$ cat src/rtl/attn_pkg.sv
// Shared widths and FSM state type for the attention-score generator.
package attn_pkg;

  typedef enum logic [2:0] {
    IDLE = 3'd0,
    DOT  = 3'd1,
    EXP  = 3'd2,
    NORM = 3'd3,
    DONE = 3'd4
  } attn_sg_state_t;

  function automatic int dot_w(input int dw, input int head_dim);
    return 2 * dw + $clog2(head_dim);
  endfunction

  function automatic int wgt_w(input int frac_w);
    return frac_w + 1;
  endfunction

  function automatic int sum_w(input int frac_w, input int seq_len);
    return frac_w + 1 + $clog2(seq_len);
  endfunction

  // Widths at the default configuration (DW=4, HEAD_DIM=2, FRAC_W=4, SEQ_LEN=3).
  localparam int DOT_W = dot_w(4, 2);
  localparam int WGT_W = wgt_w(4);
  localparam int SUM_W = sum_w(4, 3);

endpackage

$ cat src/rtl/seq_divider.sv
// Restoring unsigned divider, one quotient bit per cycle, MSB first.
// The caller guarantees num / den < 2**QW, so only the low QW numerator bits need stepping.
module seq_divider #(
  parameter int NW = 9,
  parameter int DENW = 7,
  parameter int QW = 5
) (
  input  logic            clk,
  input  logic            rst_n,
  input  logic            load,
  input  logic [NW-1:0]   num,
  input  logic [DENW-1:0] den,
  output logic            busy,
  output logic            done,
  output logic [QW-1:0]   quotient
);

  localparam int CW = (QW > 1) ? $clog2(QW) : 1;

  logic [DENW-1:0] rem;
  logic [DENW-1:0] den_q;
  logic [QW-1:0]   nbits;
  logic [QW-1:0]   quo;
  logic [CW-1:0]   cnt;
  logic [DENW:0]   trial;
  logic            ge;

  always_comb begin
    trial = {rem, nbits[QW-1]};
    ge    = (trial >= {1'b0, den_q});
  end

  // done and quotient are valid during the final step, so the caller can
  // capture the result on the same edge that retires the division.
  assign done     = busy && (cnt == CW'(QW - 1));
  assign quotient = {quo[QW-2:0], ge};

  always_ff @(posedge clk) begin
    if (!rst_n) begin
      rem   <= '0;
      den_q <= '0;
      nbits <= '0;
      quo   <= '0;
      cnt   <= '0;
      busy  <= 1'b0;
    end else if (load) begin
      rem   <= DENW'(num >> QW);
      den_q <= den;
      nbits <= num[QW-1:0];
      quo   <= '0;
      cnt   <= '0;
      busy  <= 1'b1;
    end else if (busy) begin
      rem   <= ge ? DENW'(trial - {1'b0, den_q}) : DENW'(trial);
      nbits <= nbits << 1;
      quo   <= quotient;
      cnt   <= cnt + CW'(1);
      if (cnt == CW'(QW - 1)) busy <= 1'b0;
    end
  end

endmodule

$ cat src/rtl/attn_score_gen.sv
// Attention score generator: q.k_i dot products, base-2 exp with max subtraction,
// then per-element normalization to unsigned Q0.FRAC_W through a shared divider.
module attn_score_gen
  import attn_pkg::*;
#(
  parameter int SEQ_LEN  = 3,
  parameter int HEAD_DIM = 2,
  parameter int DW       = 4,
  parameter int FRAC_W   = 4,
  parameter int TEMP_SH  = 0
) (
  input  logic                     clk,
  input  logic                     rst_n,
  input  logic                     start,
  input  logic signed [DW-1:0]     q     [0:HEAD_DIM-1],
  input  logic signed [DW-1:0]     k_mat [0:SEQ_LEN-1][0:HEAD_DIM-1],
  output logic                     busy,
  output logic                     out_valid,
  output logic        [FRAC_W-1:0] score [0:SEQ_LEN-1],
  output attn_sg_state_t           dbg_state
);

  localparam int DOT_BITS = dot_w(DW, HEAD_DIM);
  localparam int WGT_BITS = wgt_w(FRAC_W);
  localparam int SUM_BITS = sum_w(FRAC_W, SEQ_LEN);
  localparam int NUM_BITS = WGT_BITS + FRAC_W;
  localparam int IW       = (SEQ_LEN > 1) ? $clog2(SEQ_LEN) : 1;
  localparam logic [IW-1:0] LAST = IW'(SEQ_LEN - 1);

  attn_sg_state_t state, state_nxt;

  logic        [IW-1:0]       idx;
  logic signed [DOT_BITS-1:0] raw [0:SEQ_LEN-1];
  logic        [WGT_BITS-1:0] wgt [0:SEQ_LEN-1];
  logic signed [DOT_BITS-1:0] max_q;
  logic        [SUM_BITS-1:0] sum_q;

  logic signed [DOT_BITS-1:0] dot;
  logic signed [2*DW-1:0]     prod;
  logic signed [DOT_BITS:0]   diff;
  logic        [DOT_BITS:0]   d_u;
  logic        [WGT_BITS-1:0] one_w;
  logic        [WGT_BITS-1:0] w_cur;

  logic                div_load, div_busy, div_done;
  logic [FRAC_W:0]     div_quo;
  logic [FRAC_W-1:0]   score_sat;

  // start is a request accepted only in IDLE; out_valid is a one-cycle completion
  // pulse with no back-pressure, and score[] stays stable until the next accepted start.
  assign busy      = (state != IDLE) && (state != DONE);
  assign out_valid = (state == DONE);
  assign dbg_state = state;

  always_comb begin
    dot  = '0;
    prod = '0;
    for (int h = 0; h < HEAD_DIM; h++) begin
      prod = q[h] * k_mat[idx][h];
      dot  = dot + DOT_BITS'(prod);
    end
  end

  // d is non-negative because max_q bounds every raw entry.
  always_comb begin
    diff  = {max_q[DOT_BITS-1], max_q} - {raw[idx][DOT_BITS-1], raw[idx]};
    d_u   = $unsigned(diff >>> TEMP_SH);
    one_w = WGT_BITS'(1) << FRAC_W;
    w_cur = (d_u > (DOT_BITS + 1)'(FRAC_W)) ? '0 : (one_w >> d_u);
  end

  assign score_sat = div_quo[FRAC_W] ? '1 : div_quo[FRAC_W-1:0];

  always_ff @(posedge clk) begin
    if (!rst_n) state <= IDLE;
    else        state <= state_nxt;
  end

  always_comb begin
    state_nxt = state;
    div_load  = 1'b0;
    case (state)
      IDLE: if (start) state_nxt = DOT;
      DOT:  if (idx == LAST) state_nxt = EXP;
      EXP:  if (idx == LAST) state_nxt = NORM;
      NORM: begin
        div_load = !div_busy;
        if (div_done && idx == LAST) state_nxt = DONE;
      end
      DONE: state_nxt = IDLE;
      default: state_nxt = IDLE;
    endcase
  end

  always_ff @(posedge clk) begin
    if (!rst_n) begin
      idx   <= '0;
      max_q <= '0;
      sum_q <= '0;
      for (int i = 0; i < SEQ_LEN; i++) begin
        raw[i]   <= '0;
        wgt[i]   <= '0;
        score[i] <= '0;
      end
    end else begin
      case (state)
        IDLE: begin
          if (start) begin
            idx   <= '0;
            sum_q <= '0;
          end
        end
        DOT: begin
          raw[idx] <= dot;
          if (idx == '0 || dot > max_q) max_q <= dot;
          idx <= (idx == LAST) ? '0 : idx + IW'(1);
        end
        EXP: begin
          wgt[idx] <= w_cur;
          sum_q    <= sum_q + SUM_BITS'(w_cur);
          idx      <= (idx == LAST) ? '0 : idx + IW'(1);
        end
        NORM: begin
          if (div_done) begin
            score[idx] <= score_sat;
            idx        <= (idx == LAST) ? '0 : idx + IW'(1);
          end
        end
        default: ;
      endcase
    end
  end

  seq_divider #(
    .NW  (NUM_BITS),
    .DENW(SUM_BITS),
    .QW  (FRAC_W + 1)
  ) u_div (
    .clk     (clk),
    .rst_n   (rst_n),
    .load    (div_load),
    .num     ({wgt[idx], {FRAC_W{1'b0}}}),
    .den     (sum_q),
    .busy    (div_busy),
    .done    (div_done),
    .quotient(div_quo)
  );

endmodule

$ cat config.mk
export PLATFORM = asap7
export DESIGN_NAME = attn_score_gen
export DESIGN_NICKNAME = d
export VERILOG_FILES = /design/src/rtl/attn_pkg.sv /design/src/rtl/seq_divider.sv /design/src/rtl/attn_score_gen.sv
export SDC_FILE = /design/constraint.sdc
export NUM_CORES = 1
export LEC_CHECK = 0
export ABC_CLOCK_PERIOD_IN_PS = 3960
export BUFFER_PORTS_ARGS = -buffer_cell BUFx2_ASAP7_75t_R
export CAP_MARGIN = 20
export CORE_MARGIN = 1
export CORE_UTILIZATION = 65
export CORNER = WC
export CTS_BUF_LIST = BUFx16f_ASAP7_75t_R
export CTS_CLUSTER_DIAMETER = 25
export DETAILED_ROUTE_END_ITERATION = 10
export PLACE_DENSITY = 0.88
export SLEW_MARGIN = 20
export SYNTH_ARGS = -nofsm -noshare
export SYNTH_HDL_FRONTEND = slang
export SYNTH_SLANG_ARGS = --single-unit
$ cat constraint.sdc
# times in ps, capacitances in fF
create_clock -name clk -period 3960 [get_ports clk]
set_input_delay 198 -clock clk [delete_from_list [all_inputs] [get_ports clk]]
set_output_delay 198 -clock clk [all_outputs]
set_load 1 [all_outputs]
# Yosys cells after proc, flatten, opt, wreduce, memory -nomap -nowiden

Memory sizes are Yosys's and may differ from the RTL's. A register that Yosys moved wholly into a read port is not among the register bits.
Cells that the tools add are included.
Widths: inputs -> output; s select.

Bits in registers: 56
RAM bits: 42
Bits of input ports: 35
Logic and storage cells: 110
Memories: 2

Memories:

| memory | words | bits a word | read ports | clocked after Yosys merged registers in | wr ports | line                 | source |
|---|---|---|---|---|---|---|---|
| raw    | 3     | 9           | 1          | 1                                       | 3        | attn_score_gen.sv:33 | `logic signed [DOT_BITS-1:0] raw [0:SEQ_LEN-1];` |
| wgt    | 3     | 5           | 1          | 1                                       | 3        | attn_score_gen.sv:34 | `logic [WGT_BITS-1:0] wgt [0:SEQ_LEN-1];` |

Add/subtract/negate cells: 6
Multiply operators: 2
Magnitude comparators: 5
Equal/unequal tests: 12
Shift-type cells: 1
Mux-type cells: 45
Bitwise logic cells: 2
Reductions and logical operators: 21

Operators by type and width:

| kind                 | count |
|---|---|
| $mux 5               | 4 |
| $mux 2               | 9 |
| $bmux 8 s2           | 1 |
| $mul 4x4->8          | 2 |
| $mux 4               | 4 |
| $mux 8               | 2 |
| $mux 7               | 2 |
| $pmux 7 s2           | 1 |
| $mux 1               | 13 |
| $bwmux 12            | 1 |
| $mux 3               | 4 |
| $pmux 3 s4           | 1 |
| $gt 10x3->1 const B  | 1 |
| $ne 2x2->1 const B   | 5 |
| $shr 5x10->5 const A | 1 |
| $sub 9x9->10         | 1 |
| $add 8x8->9          | 1 |
| $gt 9x9->1           | 1 |
| $mux 9               | 1 |
| $reduce_or 9->1      | 1 |
| $demux 4 s2          | 1 |
| $ge 8x7->1           | 1 |
| $add 7x5->7          | 1 |
| $sub 7x7->7          | 1 |
| 24 further kinds     | 34 |

# Logic depth before layout (Yosys ltp)

Gate-level depths: netlist of the first run.

Depth in word-level cells: 9
Gate-level depth with buffers: 30

# By module

A second synthesis of the first run with hierarchy kept.

Cells, all modules: 1035
Area total of the unflattened synthesis: 122.647 µm²

Modules (own cells, without submodules):

| module         | times used | cells each | area an instance (µm²) | sequential area each (µm²) |
|---|---|---|---|---|
| attn_score_gen | 1          | 835        | 98.400                 | 26.536 |
| seq_divider    | 1          | 200        | 24.247                 | 7.873 |

# Worst setup path before layout of the first run

Ideal clock, no wire load.

Path type: input -> register
Start point: input port k_mat[16] (netlist name)
End point: register max_q[3]
Arrival: 1469.2 ps
Data required time: 3951.8 ps
Setup slack: 2482.5 ps
Stages: 28
Path buffers: 3
Path through: AND2x2 -> AO21x1 -> AO22x1 -> BUFx3 -> NAND2x1 -> INVx1 -> FAx1 -> INVx1 -> FAx1 -> INVx1 -> FAx1 -> INVx1 -> FAx1 -> FAx1 -> INVx1 -> MAJx2 -> MAJx2 -> INVx1 -> FAx1 -> INVx1 -> AO22x1 -> OA22x2 -> OR4x1 -> AND4x2 -> BUFx3 -> AO21x1 -> OA211x2 -> BUFx3

Cells in the longest elaborated chain, start to end: 8

Ends and longest elaborated chain:

| what                                           | line                  | source |
|---|---|---|
| from (decl)                                    | attn_score_gen.sv:16  | `input logic signed [DW-1:0] k_mat [0:SEQ_LEN-1][0:HEAD_DIM-1],` |
| $bmux 8 s2 (*)                                 | attn_score_gen.sv:59  | `prod = q[h] * k_mat[idx][h];` |
| $mux 8 (not written as such) (*) (2 in series) | attn_score_gen.sv:59  |  |
| $mul 4x4->8 (*)                                | attn_score_gen.sv:59  |  |
| $add 8x8->9 (*)                                | attn_score_gen.sv:60  | `dot = dot + DOT_BITS'(prod);` |
| $gt 9x9->1                                     | attn_score_gen.sv:115 | `if (idx == '0 \|\| dot > max_q) max_q <= dot;` |
| $logic_or 1x1->1                               | attn_score_gen.sv:115 |  |
| $reduce_and 2->1 (no line)                     | --                    |  |
| to (signal assigned)                           | attn_score_gen.sv:115 |  |
| to (decl)                                      | attn_score_gen.sv:35  | `logic signed [DOT_BITS-1:0] max_q;` |

Every way passes the cells marked *; elsewhere a longest branch is shown, timed or not. The select of a mux whose other input is x is not followed.
A chain may end at the register's enable or synchronous reset.

# Final worst setup path of the first run

Start point: register idx[0]
End point: register max_q[3]

Cells in the longest elaborated chain, start to end: 9

Ends and longest elaborated chain:

| what                                       | line                  | source |
|---|---|---|
| from (decl)                                | attn_score_gen.sv:32  | `logic [IW-1:0] idx;` |
| from (signal assigned)                     | attn_score_gen.sv:116 | `idx <= (idx == LAST) ? '0 : idx + IW'(1);` |
| from (signal assigned)                     | attn_score_gen.sv:121 | `idx <= (idx == LAST) ? '0 : idx + IW'(1);` |
| from (signal assigned)                     | attn_score_gen.sv:126 | `idx <= (idx == LAST) ? '0 : idx + IW'(1);` |
| $not 2->3 (not written as such)            | attn_score_gen.sv:59  |  |
| $bmux 8 s2                                 | attn_score_gen.sv:59  |  |
| $mux 8 (not written as such) (2 in series) | attn_score_gen.sv:59  |  |
| $mul 4x4->8                                | attn_score_gen.sv:59  |  |
| $add 8x8->9                                | attn_score_gen.sv:60  |  |
| $gt 9x9->1                                 | attn_score_gen.sv:115 |  |
| $logic_or 1x1->1                           | attn_score_gen.sv:115 |  |
| $reduce_and 2->1 (no line)                 | --                    |  |

Several ways; a longest one is shown, not always the timed one. The select of a mux whose other input is x is not followed.

==> flow_summary.json, run 1 <==
{
  "cts_buffers": 17,
  "antenna_cells": 0,
  "critPathKind": "reg2reg",
  "synth_area_leader_cell": "DFFHQNx1",
  "cts_tree": "done",
  "power_density_nw_per_um2": 1130,
  "post_cts_resized": 0,
  "grt_pass1_wl_mm": 3.70,
  "syn_nets": 1024,
  "final_cell_mix": "136 x INVx1, 113 x DFFHQNx1, 79 x AO21x1",
  "wire_per_inst_um": 2.15,
  "finalMaxSlewViolations": 0,
  "crit_fanout": 13,
  "die_area_um2": 233,
  "clock_latency_ps": 86,
  "grt_max_degree": 50,
  "status": "finished, final reports clean",
  "grt_remaining_overflow": 0,
  "num_rows": 48,
  "die_y_um": 15.3,
  "dpl-instance-area_um2": 115,
  "first_pass_iters": 4,
  "htreeDepth": 4,
  "skew_ps": 11.8,
  "synth_top_area_share_pct": 29.0,
  "wl_m3_mm": 1.16,
  "ys.flop_type": "DFFHQNx1",
  "io_pins": 52,
  "slew_headroom_pct": 22.7,
  "worst_ep_arrival_time_ps": 1775,
  "clockBufferDepth": 2,
  "via_per_inst": 7.79,
  "final_common_cell": "INVx1",
  "min_path_type": "reg2reg",
  "drc": 0,
  "setup_viol": 0,
  "finalInstanceArea_um2": 124,
  "gp_congestion": 0.565,
  "wl_m2_um": 809,
  "finalHoldViolCount": 0,
  "syn_to_final_growth_pct": 8.23,
  "grt_pass1_vias": 7724,
  "ys_ff_latch": 114,
  "port_buffers": 51,
  "cp-start-kind": "flip-flop",
  "worstMarginPinSlew_ps": 247,
  "die_x_um": 15.3,
  "period_minus_slack_ps": 1720,
  "synthCells": 956,
  "maxCapViolations": 0,
  "root_buffer": "BUFx16f",
  "dr.first_iter.drc_count": 243,
  "yosys_warnings": 1,
  "vias": 8326,
  "dr_wl_m4_um": 295,
  "core-area_um2": 171,
  "fmax_ghz": 0.581,
  "end_kind": "flip-flop",
  "path_clk_slew_ps": 16,
  "cts.sinks": 114,
  "syn_avg_cell_area_um2": 0.120,
  "irDropWorstVdd_mv": 0.539,
  "totalNegativeSetupSlack_ps": 0,
  "cts_setup_buffers": 0,
  "ys_seq_area_share_pct": 29.0,
  "async_flop_share_pct": 0,
  "p_leak_nw": 1640,
  "yosys.cell_types.count": 43,
  "post-route-period-util_pct": 43.4,
  "rsz0062_at_grt": "no",
  "start_util_pct": 66.8,
  "holdBufCountCts": 0,
  "hpwl_mm": 1.64,
  "drive_above_1_share_pct": 34.0,
  "detail-route-antenna-nets": 0,
  "synthTopCellsByArea": "DFFHQNx1 29%, OA211x2 6.4%, AO21x1 6.0%, NAND2x1 5.9%, FAx1 5.9%",
  "syn_area_um2": 115,
  "cp_data_required_time_ps": 4015,
  "nNetsFinal": 1028,
  "track_usage_pct": 12.3,
  "routed_wl_mm": 2.30
}
==> critical path, cell delays in order (launching register included) <==
cell and delay, ps:
DFFHQNx1 128, INVx1 84, NOR2x1 75, BUFx3 60, AO22x1 92, NAND2x1 39
INVx1 56, FAx1 76, INVx1 29, FAx1 62, INVx1 32, FAx1 63
INVx1 29, FAx1 130, FAx1 78, INVx1 25, MAJx2 44, MAJx2 43
INVx1 21, FAx1 127, INVx1 65, AO22x1 53, OA22x2 45, OR4x1 59
AND4x2 50, NAND2x1 59, OA211x2 61
==> per-layer routing <==
layer / part of all wire, % / track usage [%] / vias to the layer above
M7: 0 / 0 / -
M1: - / - / 3143
M3: 50 / 25.4 / 650
M6: 0 / 0 / 0
M4: 13 / 3.50 / 45
M5: 1.4 / 2.29 / 0
M2: 35 / 28.7 / 4488
==> power by group <==
group          switching (W)  internal, W  total (W)
Combinational      0.0000352    0.0000289  0.0000653
Sequential        0.00000200    0.0000302  0.0000325
Clock              0.0000145    0.0000282  0.0000429
Total              0.0000517    0.0000873   0.000141
==> synth_stat cells (all sizes together) (3+ instances only) <==
library cell    n
INV           136
DFFHQN        114
AO21           79
BUF            77
NAND2          77
AND3           70
OA211          63
AND2           60
OA21           38
FA             33
OR3            32
XNOR2          24
OAI21          23
NOR2           17
MAJ            16
AND4           11
AOI21          11
XOR2           11
AO22           10
OR2            10
AOI211          7
AND5            6
AO221           5
OA22            5
AOI22           4
NOR3            4
AO211           3
OR4             3
==> worst paths after layout <==
check	start	to	slack (ps)	cells past startpoint
min reg2reg	raw[1][1]	raw[1][1]	97	2
min	raw[1][1]	raw[1][1]	97	2
max	idx[0]	max_q[3]	2240	26
max reg2reg	idx[0]	max_q[3]	2240	26
==> cell type report <==
type,count,area (µm²)
Multi-Input combinational cell,629,69.3
Fill cell,785,47.5
Sequential cell,114,33.3
Clock buffer,20,6.42
Inverter,136,5.96
Timing Repair Buffer,62,4.75
Tap cell,96,2.80
Clock inverter,12,1.49
==> per-stage QoR <==
| stage | utilization (%) | power [W] | std cells | setup WS [ps] | hold slack [ps] |
|---|---|---|---|---|---|
| final | 72.3 | 0.000141 | 1069 | 2240 | 97.4 |
| after global routing | 72.3 | 0.000144 | 1069 | 2169 | 101 |
| after CTS | 71.9 | 0.000139 | 1063 | 2209 | 97.1 |
| after detailed placement | 67.3 | 0.0000966 | 1031 | 2223 | 95.4 |
| after global placement | 67.3 | 0.0000957 | 1031 | 2275 | 92.3 |
| after floorplan | - | 0.0000903 | 956 | 2483 | 89.8 |
==> sequential cells by signal, indices dropped and copies added (netlist names), named ones only <==
signal and count:
dbg_state 3, idx 2, max_q 9, raw 36
score 12, sum_q 7, u_div.busy 1, u_div.cnt 3
u_div.den_q 7, u_div.nbits 1, u_div.quo 4, u_div.rem 7
wgt 20
==> logic make-up (layout without fill, tap and decap cells) <==
group | count (synthesis) | count (layout) | share of synthesized area (%)
xor+xnor | 35 | 35 | 4.91
compound gates | 253 | 253 | 24.7
flops | 114 | 114 | 29.0
buf+inv | 213 | 230 | 10.5
simple gates | 292 | 292 | 23.1
fa+ha+maj | 49 | 49 | 7.71
Power figures use the tool's default switching activity.
==> run 2, diff against run 1 <==
--- a/config.mk
+++ b/config.mk
@@ -5,16 +5,16 @@
 export SDC_FILE = /design/constraint.sdc
 export NUM_CORES = 1
 export LEC_CHECK = 0
-export ABC_CLOCK_PERIOD_IN_PS = 3960
+export ABC_CLOCK_PERIOD_IN_PS = 1780
 export BUFFER_PORTS_ARGS = -buffer_cell BUFx2_ASAP7_75t_R
 export CAP_MARGIN = 20
 export CORE_MARGIN = 1
-export CORE_UTILIZATION = 65
+export CORE_UTILIZATION = 62
 export CORNER = WC
 export CTS_BUF_LIST = BUFx16f_ASAP7_75t_R
 export CTS_CLUSTER_DIAMETER = 25
 export DETAILED_ROUTE_END_ITERATION = 10
-export PLACE_DENSITY = 0.88
+export PLACE_DENSITY = 0.85
 export SLEW_MARGIN = 20
 export SYNTH_ARGS = -nofsm -noshare
 export SYNTH_HDL_FRONTEND = slang
==> constraint.sdc (replaced) <==
# times in ps, capacitances in fF
create_clock -name clk -period 1780 [get_ports clk]
set_input_delay 89 -clock clk [delete_from_list [all_inputs] [get_ports clk]]
set_output_delay 89 -clock clk [all_outputs]
set_load 1 [all_outputs]
==> flow_summary.json, run 2 (synthesis gave the netlist of run 1 again) <==
{
  "totalNegativeSetupSlack_ps": 0,
  "slew_headroom_pct": 20.9,
  "top_register": "raw",
  "holdBufCountCts": 0,
  "cpPeakStageDelay_ps": 130,
  "internal_power_w": 0.000189,
  "final_cell_mix": "135 x INVx1, 113 x DFFHQNx1, 79 x AO21x1",
  "seqCellArea_um2": 33.3,
  "track_usage_pct": 11.3,
  "status": "finished, final reports clean",
  "irDropWorstVdd_mv": 1.15,
  "num_rows": 50,
  "rsz0062_at_grt": "no",
  "fillers": 907,
  "grt_pass1_vias": 7636,
  "dr.first_iter.drc_count": 242,
  "post-route-period-util_pct": 93.7,
  "critPathKind": "reg2reg",
  "crit_fanout": 14,
  "min_path_type": "in2reg",
  "path_clk_slew_ps": 18,
  "rr_worst_depth": 25,
  "cp_common_cell": "INVx1",
  "cts_buffers": 17,
  "finalMaxSlewViolations": 0,
  "io_pins": 52,
  "swShare_pct": 37.4,
  "worst_ep_arrival_time_ps": 1725,
  "p_total_w": 0.000305,
  "start_util_pct": 62.6,
  "routed_wl_mm": 2.24,
  "wl_m2_um": 812,
  "cp-start-kind": "flip-flop",
  "die_area_um2": 243,
  "drc": 0,
  "reg_top3": "raw (36), wgt (20), score (12)",
  "largest_register_ffs": 36,
  "finalHoldViolCount": 0,
  "clock_latency_ps": 83,
  "finalInstanceArea_um2": 124,
  "first_pass_iters": 4,
  "setup_viol": 0,
  "port_buffers": 51,
  "end_kind": "flip-flop",
  "core-area_um2": 183,
  "detail-route-antenna-nets": 0,
  "cts_tree": "done",
  "post_cts_resized": 0,
  "hpwl_mm": 1.64,
  "period_minus_slack_ps": 1668,
  "via_per_inst": 7.81,
  "regToRegSetupSlack_ps": 112,
  "power_density_nw_per_um2": 2470,
  "nNetsFinal": 1028,
  "die_x_um": 15.6,
  "gp_congestion": 0.559,
  "antenna_cells": 0,
  "wire_per_inst_um": 2.09,
  "slowest_stage": "DFFHQNx1",
  "cts.sinks": 114,
  "htreeDepth": 4,
  "wl_m3_mm": 1.11,
  "cp_data_required_time_ps": 1838,
  "cts_setup_buffers": 0,
  "root_buffer": "BUFx16f",
  "die_y_um": 15.6,
  "pwr-share-clk_pct": 29.4,
  "holdPathStages": 2,
  "fmax_ghz": 0.600,
  "final_common_cell": "INVx1",
  "dr_wl_m4_um": 293,
  "clockBufferDepth": 2,
  "grt_max_degree": 52,
  "p_sw_w": 0.000114,
  "dpl-instance-area_um2": 116,
  "grt_remaining_overflow": 0,
  "syn_to_final_growth_pct": 7.84,
  "maxCapViolations": 0,
  "drive_above_1_share_pct": 34.2,
  "multi_input_area_um2": 69.4,
  "skew_ps": 7.87,
  "vias": 8369,
  "pwr-share-comb_pct": 47.2,
  "p_leak_nw": 1620,
  "fin_util_pct": 67.5,
  "pwr-share-seq_pct": 23.5,
  "grt_pass1_wl_mm": 3.62,
  "worstMarginPinSlew_ps": 253
}
[run 2: cell types whose count changed in the layout (fill, tap and decap cells not counted), sizes merged]
cell / change
BUF: -2
INV: +1
[run 2: area by class of cell]
type / count / share of cell area (%)
inverter: 136 / 4.83
tap: 100 / 2.36
sequential: 114 / 26.9
timing repair buffer: 62 / 3.74
multi-input combinational: 629 / 56.2
clock inverter: 13 / 1.32
clock buffer: 18 / 4.67
[run 2: critical path: cells and delay by family (launching register included)]
kind	cells	cell delay (ps)
and+or+nand+nor	5	276
adders and majority gates	8	619
buffers and inverters	8	345
AOI/OAI and AO/OA	4	266
DFF	1	130
[run 2: path summary, 6_finish.rpt]
path                  start            to
setup / recovery     idx[0]      max_q[2]
hold / removal        rst_n  u_div.cnt[2]
setup reg to reg     idx[0]      max_q[2]
hold reg to reg   raw[0][2]     raw[0][2]
[run 2: power by group through the flow]
stage	Clock, W	Combinational (W)	Sequential (W)
after detailed placement	0	0.000142	0.0000731
after global routing	0.0000922	0.000150	0.0000718
after floorplan	0	0.000127	0.0000720
after CTS	0.0000895	0.000143	0.0000716
after global placement	0	0.000141	0.0000730
final	0.0000897	0.000144	0.0000716
[run 2: metrics by stage]
step	instances	hold slack (ps)	worst slack (ps)
6_report	1072	86.8	112
5_1_grt	1072	88.7	34.6
4_1_cts	1070	89.7	87.7
3_5_place_dp	1039	95.0	102
3_3_place_gp	1039	92.5	149
2_1_floorplan	956	89.8	353
[run 2: per-layer routing]
| layer | track usage, % | up-vias | part of all wire, % |
|---|---|---|---|
| M7 | 0 | - | 0 |
| M6 | 0 | 0 | 0 |
| M5 | 2.03 | 0 | 1.2 |
| M4 | 3.53 | 35 | 13 |
| M3 | 23.0 | 595 | 49 |
| M2 | 26.7 | 4599 | 36 |
| M1 | - | 3140 | - |
==> run 3, diff against run 2 <==
--- a/config.mk
+++ b/config.mk
@@ -5,16 +5,16 @@
 export SDC_FILE = /design/constraint.sdc
 export NUM_CORES = 1
 export LEC_CHECK = 0
-export ABC_CLOCK_PERIOD_IN_PS = 1780
+export ABC_CLOCK_PERIOD_IN_PS = 1850
 export BUFFER_PORTS_ARGS = -buffer_cell BUFx2_ASAP7_75t_R
 export CAP_MARGIN = 20
 export CORE_MARGIN = 1
-export CORE_UTILIZATION = 62
+export CORE_UTILIZATION = 61
 export CORNER = WC
 export CTS_BUF_LIST = BUFx16f_ASAP7_75t_R
 export CTS_CLUSTER_DIAMETER = 25
 export DETAILED_ROUTE_END_ITERATION = 10
-export PLACE_DENSITY = 0.85
+export PLACE_DENSITY = 0.84
 export SLEW_MARGIN = 20
 export SYNTH_ARGS = -nofsm -noshare
 export SYNTH_HDL_FRONTEND = slang
==> constraint.sdc (replaced) <==
# times in ps, capacitances in fF
create_clock -name clk -period 1850 [get_ports clk]
set_input_delay 92.5 -clock clk [delete_from_list [all_inputs] [get_ports clk]]
set_output_delay 92.5 -clock clk [all_outputs]
set_load 1 [all_outputs]
==> flow_summary.json, run 3 (synthesis gave the netlist of run 1 again) <==
{
  "status": "finished, final reports clean",
  "drive_above_1_share_pct": 33.9,
  "vias": 8216,
  "cp_data_required_time_ps": 1907,
  "grt.busiest_layer": "M2",
  "die_area_um2": 247,
  "track_usage_pct": 11.4,
  "finalHoldViolCount": 0,
  "htreeDepth": 4,
  "antenna_cells": 0,
  "final_common_cell": "INVx1",
  "largest_register_ffs": 36,
  "grt_remaining_overflow": 0,
  "skew_ps": 7.61,
  "regToRegSetupSlack_ps": 164,
  "post-route-period-util_pct": 91.1,
  "dr.first_iter.drc_count": 265,
  "num_rows": 50,
  "period_minus_slack_ps": 1686,
  "cts.sinks": 114,
  "setup_slack_ps": 164,
  "cts_setup_buffers": 0,
  "rr_worst_depth": 25,
  "cpPeakStageDelay_ps": 127,
  "cp_num_buf_inv": 8,
  "reg_top3": "raw (36), wgt (20), score (12)",
  "p_sw_w": 0.000110,
  "gp_congestion": 0.556,
  "worst-path-stages": 25,
  "grt_pass1_wl_mm": 3.67,
  "final_cell_mix": "136 x INVx1, 113 x DFFHQNx1, 79 x AO21x1",
  "via_per_inst": 7.67,
  "root_buffer": "BUFx16f",
  "worst_r2r_startpoint": "idx[0]",
  "nNetsFinal": 1026,
  "start_util_pct": 62.1,
  "hpwl_mm": 1.62,
  "cts_tree": "done",
  "crit_family": "adder cells",
  "detailedPlace.worstSlack_ps": 190,
  "internal_power_w": 0.000188,
  "hold_start": "rst_n",
  "worst_ep_arrival_time_ps": 1743,
  "power_density_nw_per_um2": 2410,
  "fillers": 862,
  "io_pins": 52,
  "setup_viol": 0,
  "clockBufferDepth": 2,
  "routed_wl_mm": 2.25,
  "holdBufCountCts": 0,
  "maxCapViolations": 0,
  "port_buffers": 51,
  "cts_buffers": 17,
  "m2_usage_pct": 26.5,
  "detail-route-antenna-nets": 0,
  "syn_to_final_growth_pct": 8.79,
  "pwr-share-clk_pct": 31.3,
  "wire_per_inst_um": 2.10,
  "startpoint": "idx[0]",
  "slew_headroom_pct": 27.2,
  "grt_pass1_vias": 7613,
  "critPathKind": "reg2reg",
  "cp_common_cell": "INVx1",
  "rsz0062_at_grt": "no",
  "top_register": "raw",
  "r2r-end": "max_q[6]",
  "swShare_pct": 36.8,
  "p_leak_nw": 1630,
  "min_path_type": "in2reg",
  "clock_latency_ps": 83,
  "slowest_stage": "DFFHQNx1",
  "totalNegativeSetupSlack_ps": 0,
  "worstMarginPinSlew_ps": 233,
  "grt_use_m4_pct": 2.84,
  "post_cts_resized": 0,
  "end_kind": "flip-flop",
  "finalMaxSlewViolations": 0,
  "path_clk_slew_ps": 18,
  "fmax_ghz": 0.593,
  "drc": 0,
  "grt_use_m3_pct": 23.1,
  "core-area_um2": 184,
  "pwr-share-seq_pct": 23.0,
  "crit_fanout": 13,
  "grt_max_degree": 49,
  "irDropWorstVdd_mv": 1.29,
  "cp-start-kind": "flip-flop",
  "die_y_um": 15.7,
  "pwr-share-comb_pct": 45.6,
  "cp-endpoint": "max_q[6]",
  "first_pass_iters": 4,
  "die_x_um": 15.7
}
[run 3: changes by cell type in the layout (fill, tap and decap cells not counted), moves of 2 or more]
| cell | delta |
|---|---|
| BUFx2 | -3 |
| BUFx16f | +2 |
| CKINVDCx5p33 | +2 |
| INVx3 | -3 |
| INVx5 | -2 |
[run 3: per-layer routing]
metal / wire length [µm] / share of wire [%] / vias to the layer above
M1: - / - / 3137
M5: 53 / 2.4 / 0
M7: 0 / 0 / -
M3: 1120 / 50 / 595
M6: 0 / 0 / 0
M2: 803 / 36 / 4431
M4: 272 / 12 / 53
[run 3: final cells by class]
cell class | count | area, µm² | share of cell area, %
Sequential cell | 114 | 33.3 | 26.7
Inverter | 136 | 5.96 | 4.78
Tap cell | 100 | 2.92 | 2.34
Timing Repair Buffer | 60 | 4.46 | 3.58
Multi-Input combinational cell | 629 | 69.3 | 55.6
Clock inverter | 12 | 2.30 | 1.85
Clock buffer | 20 | 6.42 | 5.15
[run 3: worst min-delay path by stage]
stage	end	slack, ps	cells after the start
after floorplan	raw[0][2]	90	2
after global placement	raw[1][1]	92	2
after detailed placement	raw[1][1]	94	2
after CTS	u_div.cnt[0]	93	2
after global routing	raw[1][1]	96	2
final	u_div.cnt[0]	94	2
[run 3: per-stage QoR]
stage	hold WS [ps]	std cells	total power [W]	cell area, µm²	util [%]
CTS	93.5	1069	0.000299	124	67.5
global placement	91.9	1037	0.000204	116	62.7
global route	95.9	1071	0.000308	125	67.6
floorplan	89.8	956	0.000192	115	-
detailed placement	94.4	1037	0.000205	116	62.7
finish	93.6	1071	0.000300	125	67.6
[run 3: power groups by stage]
stage               combinational [W]  clock (W)  sequential [W]
floorplan                    0.000122          0       0.0000693
global placement             0.000133          0       0.0000703
detailed placement           0.000135          0       0.0000703
CTS                          0.000136  0.0000939       0.0000689
global route                 0.000143  0.0000960       0.0000691
finish                       0.000137  0.0000939       0.0000690
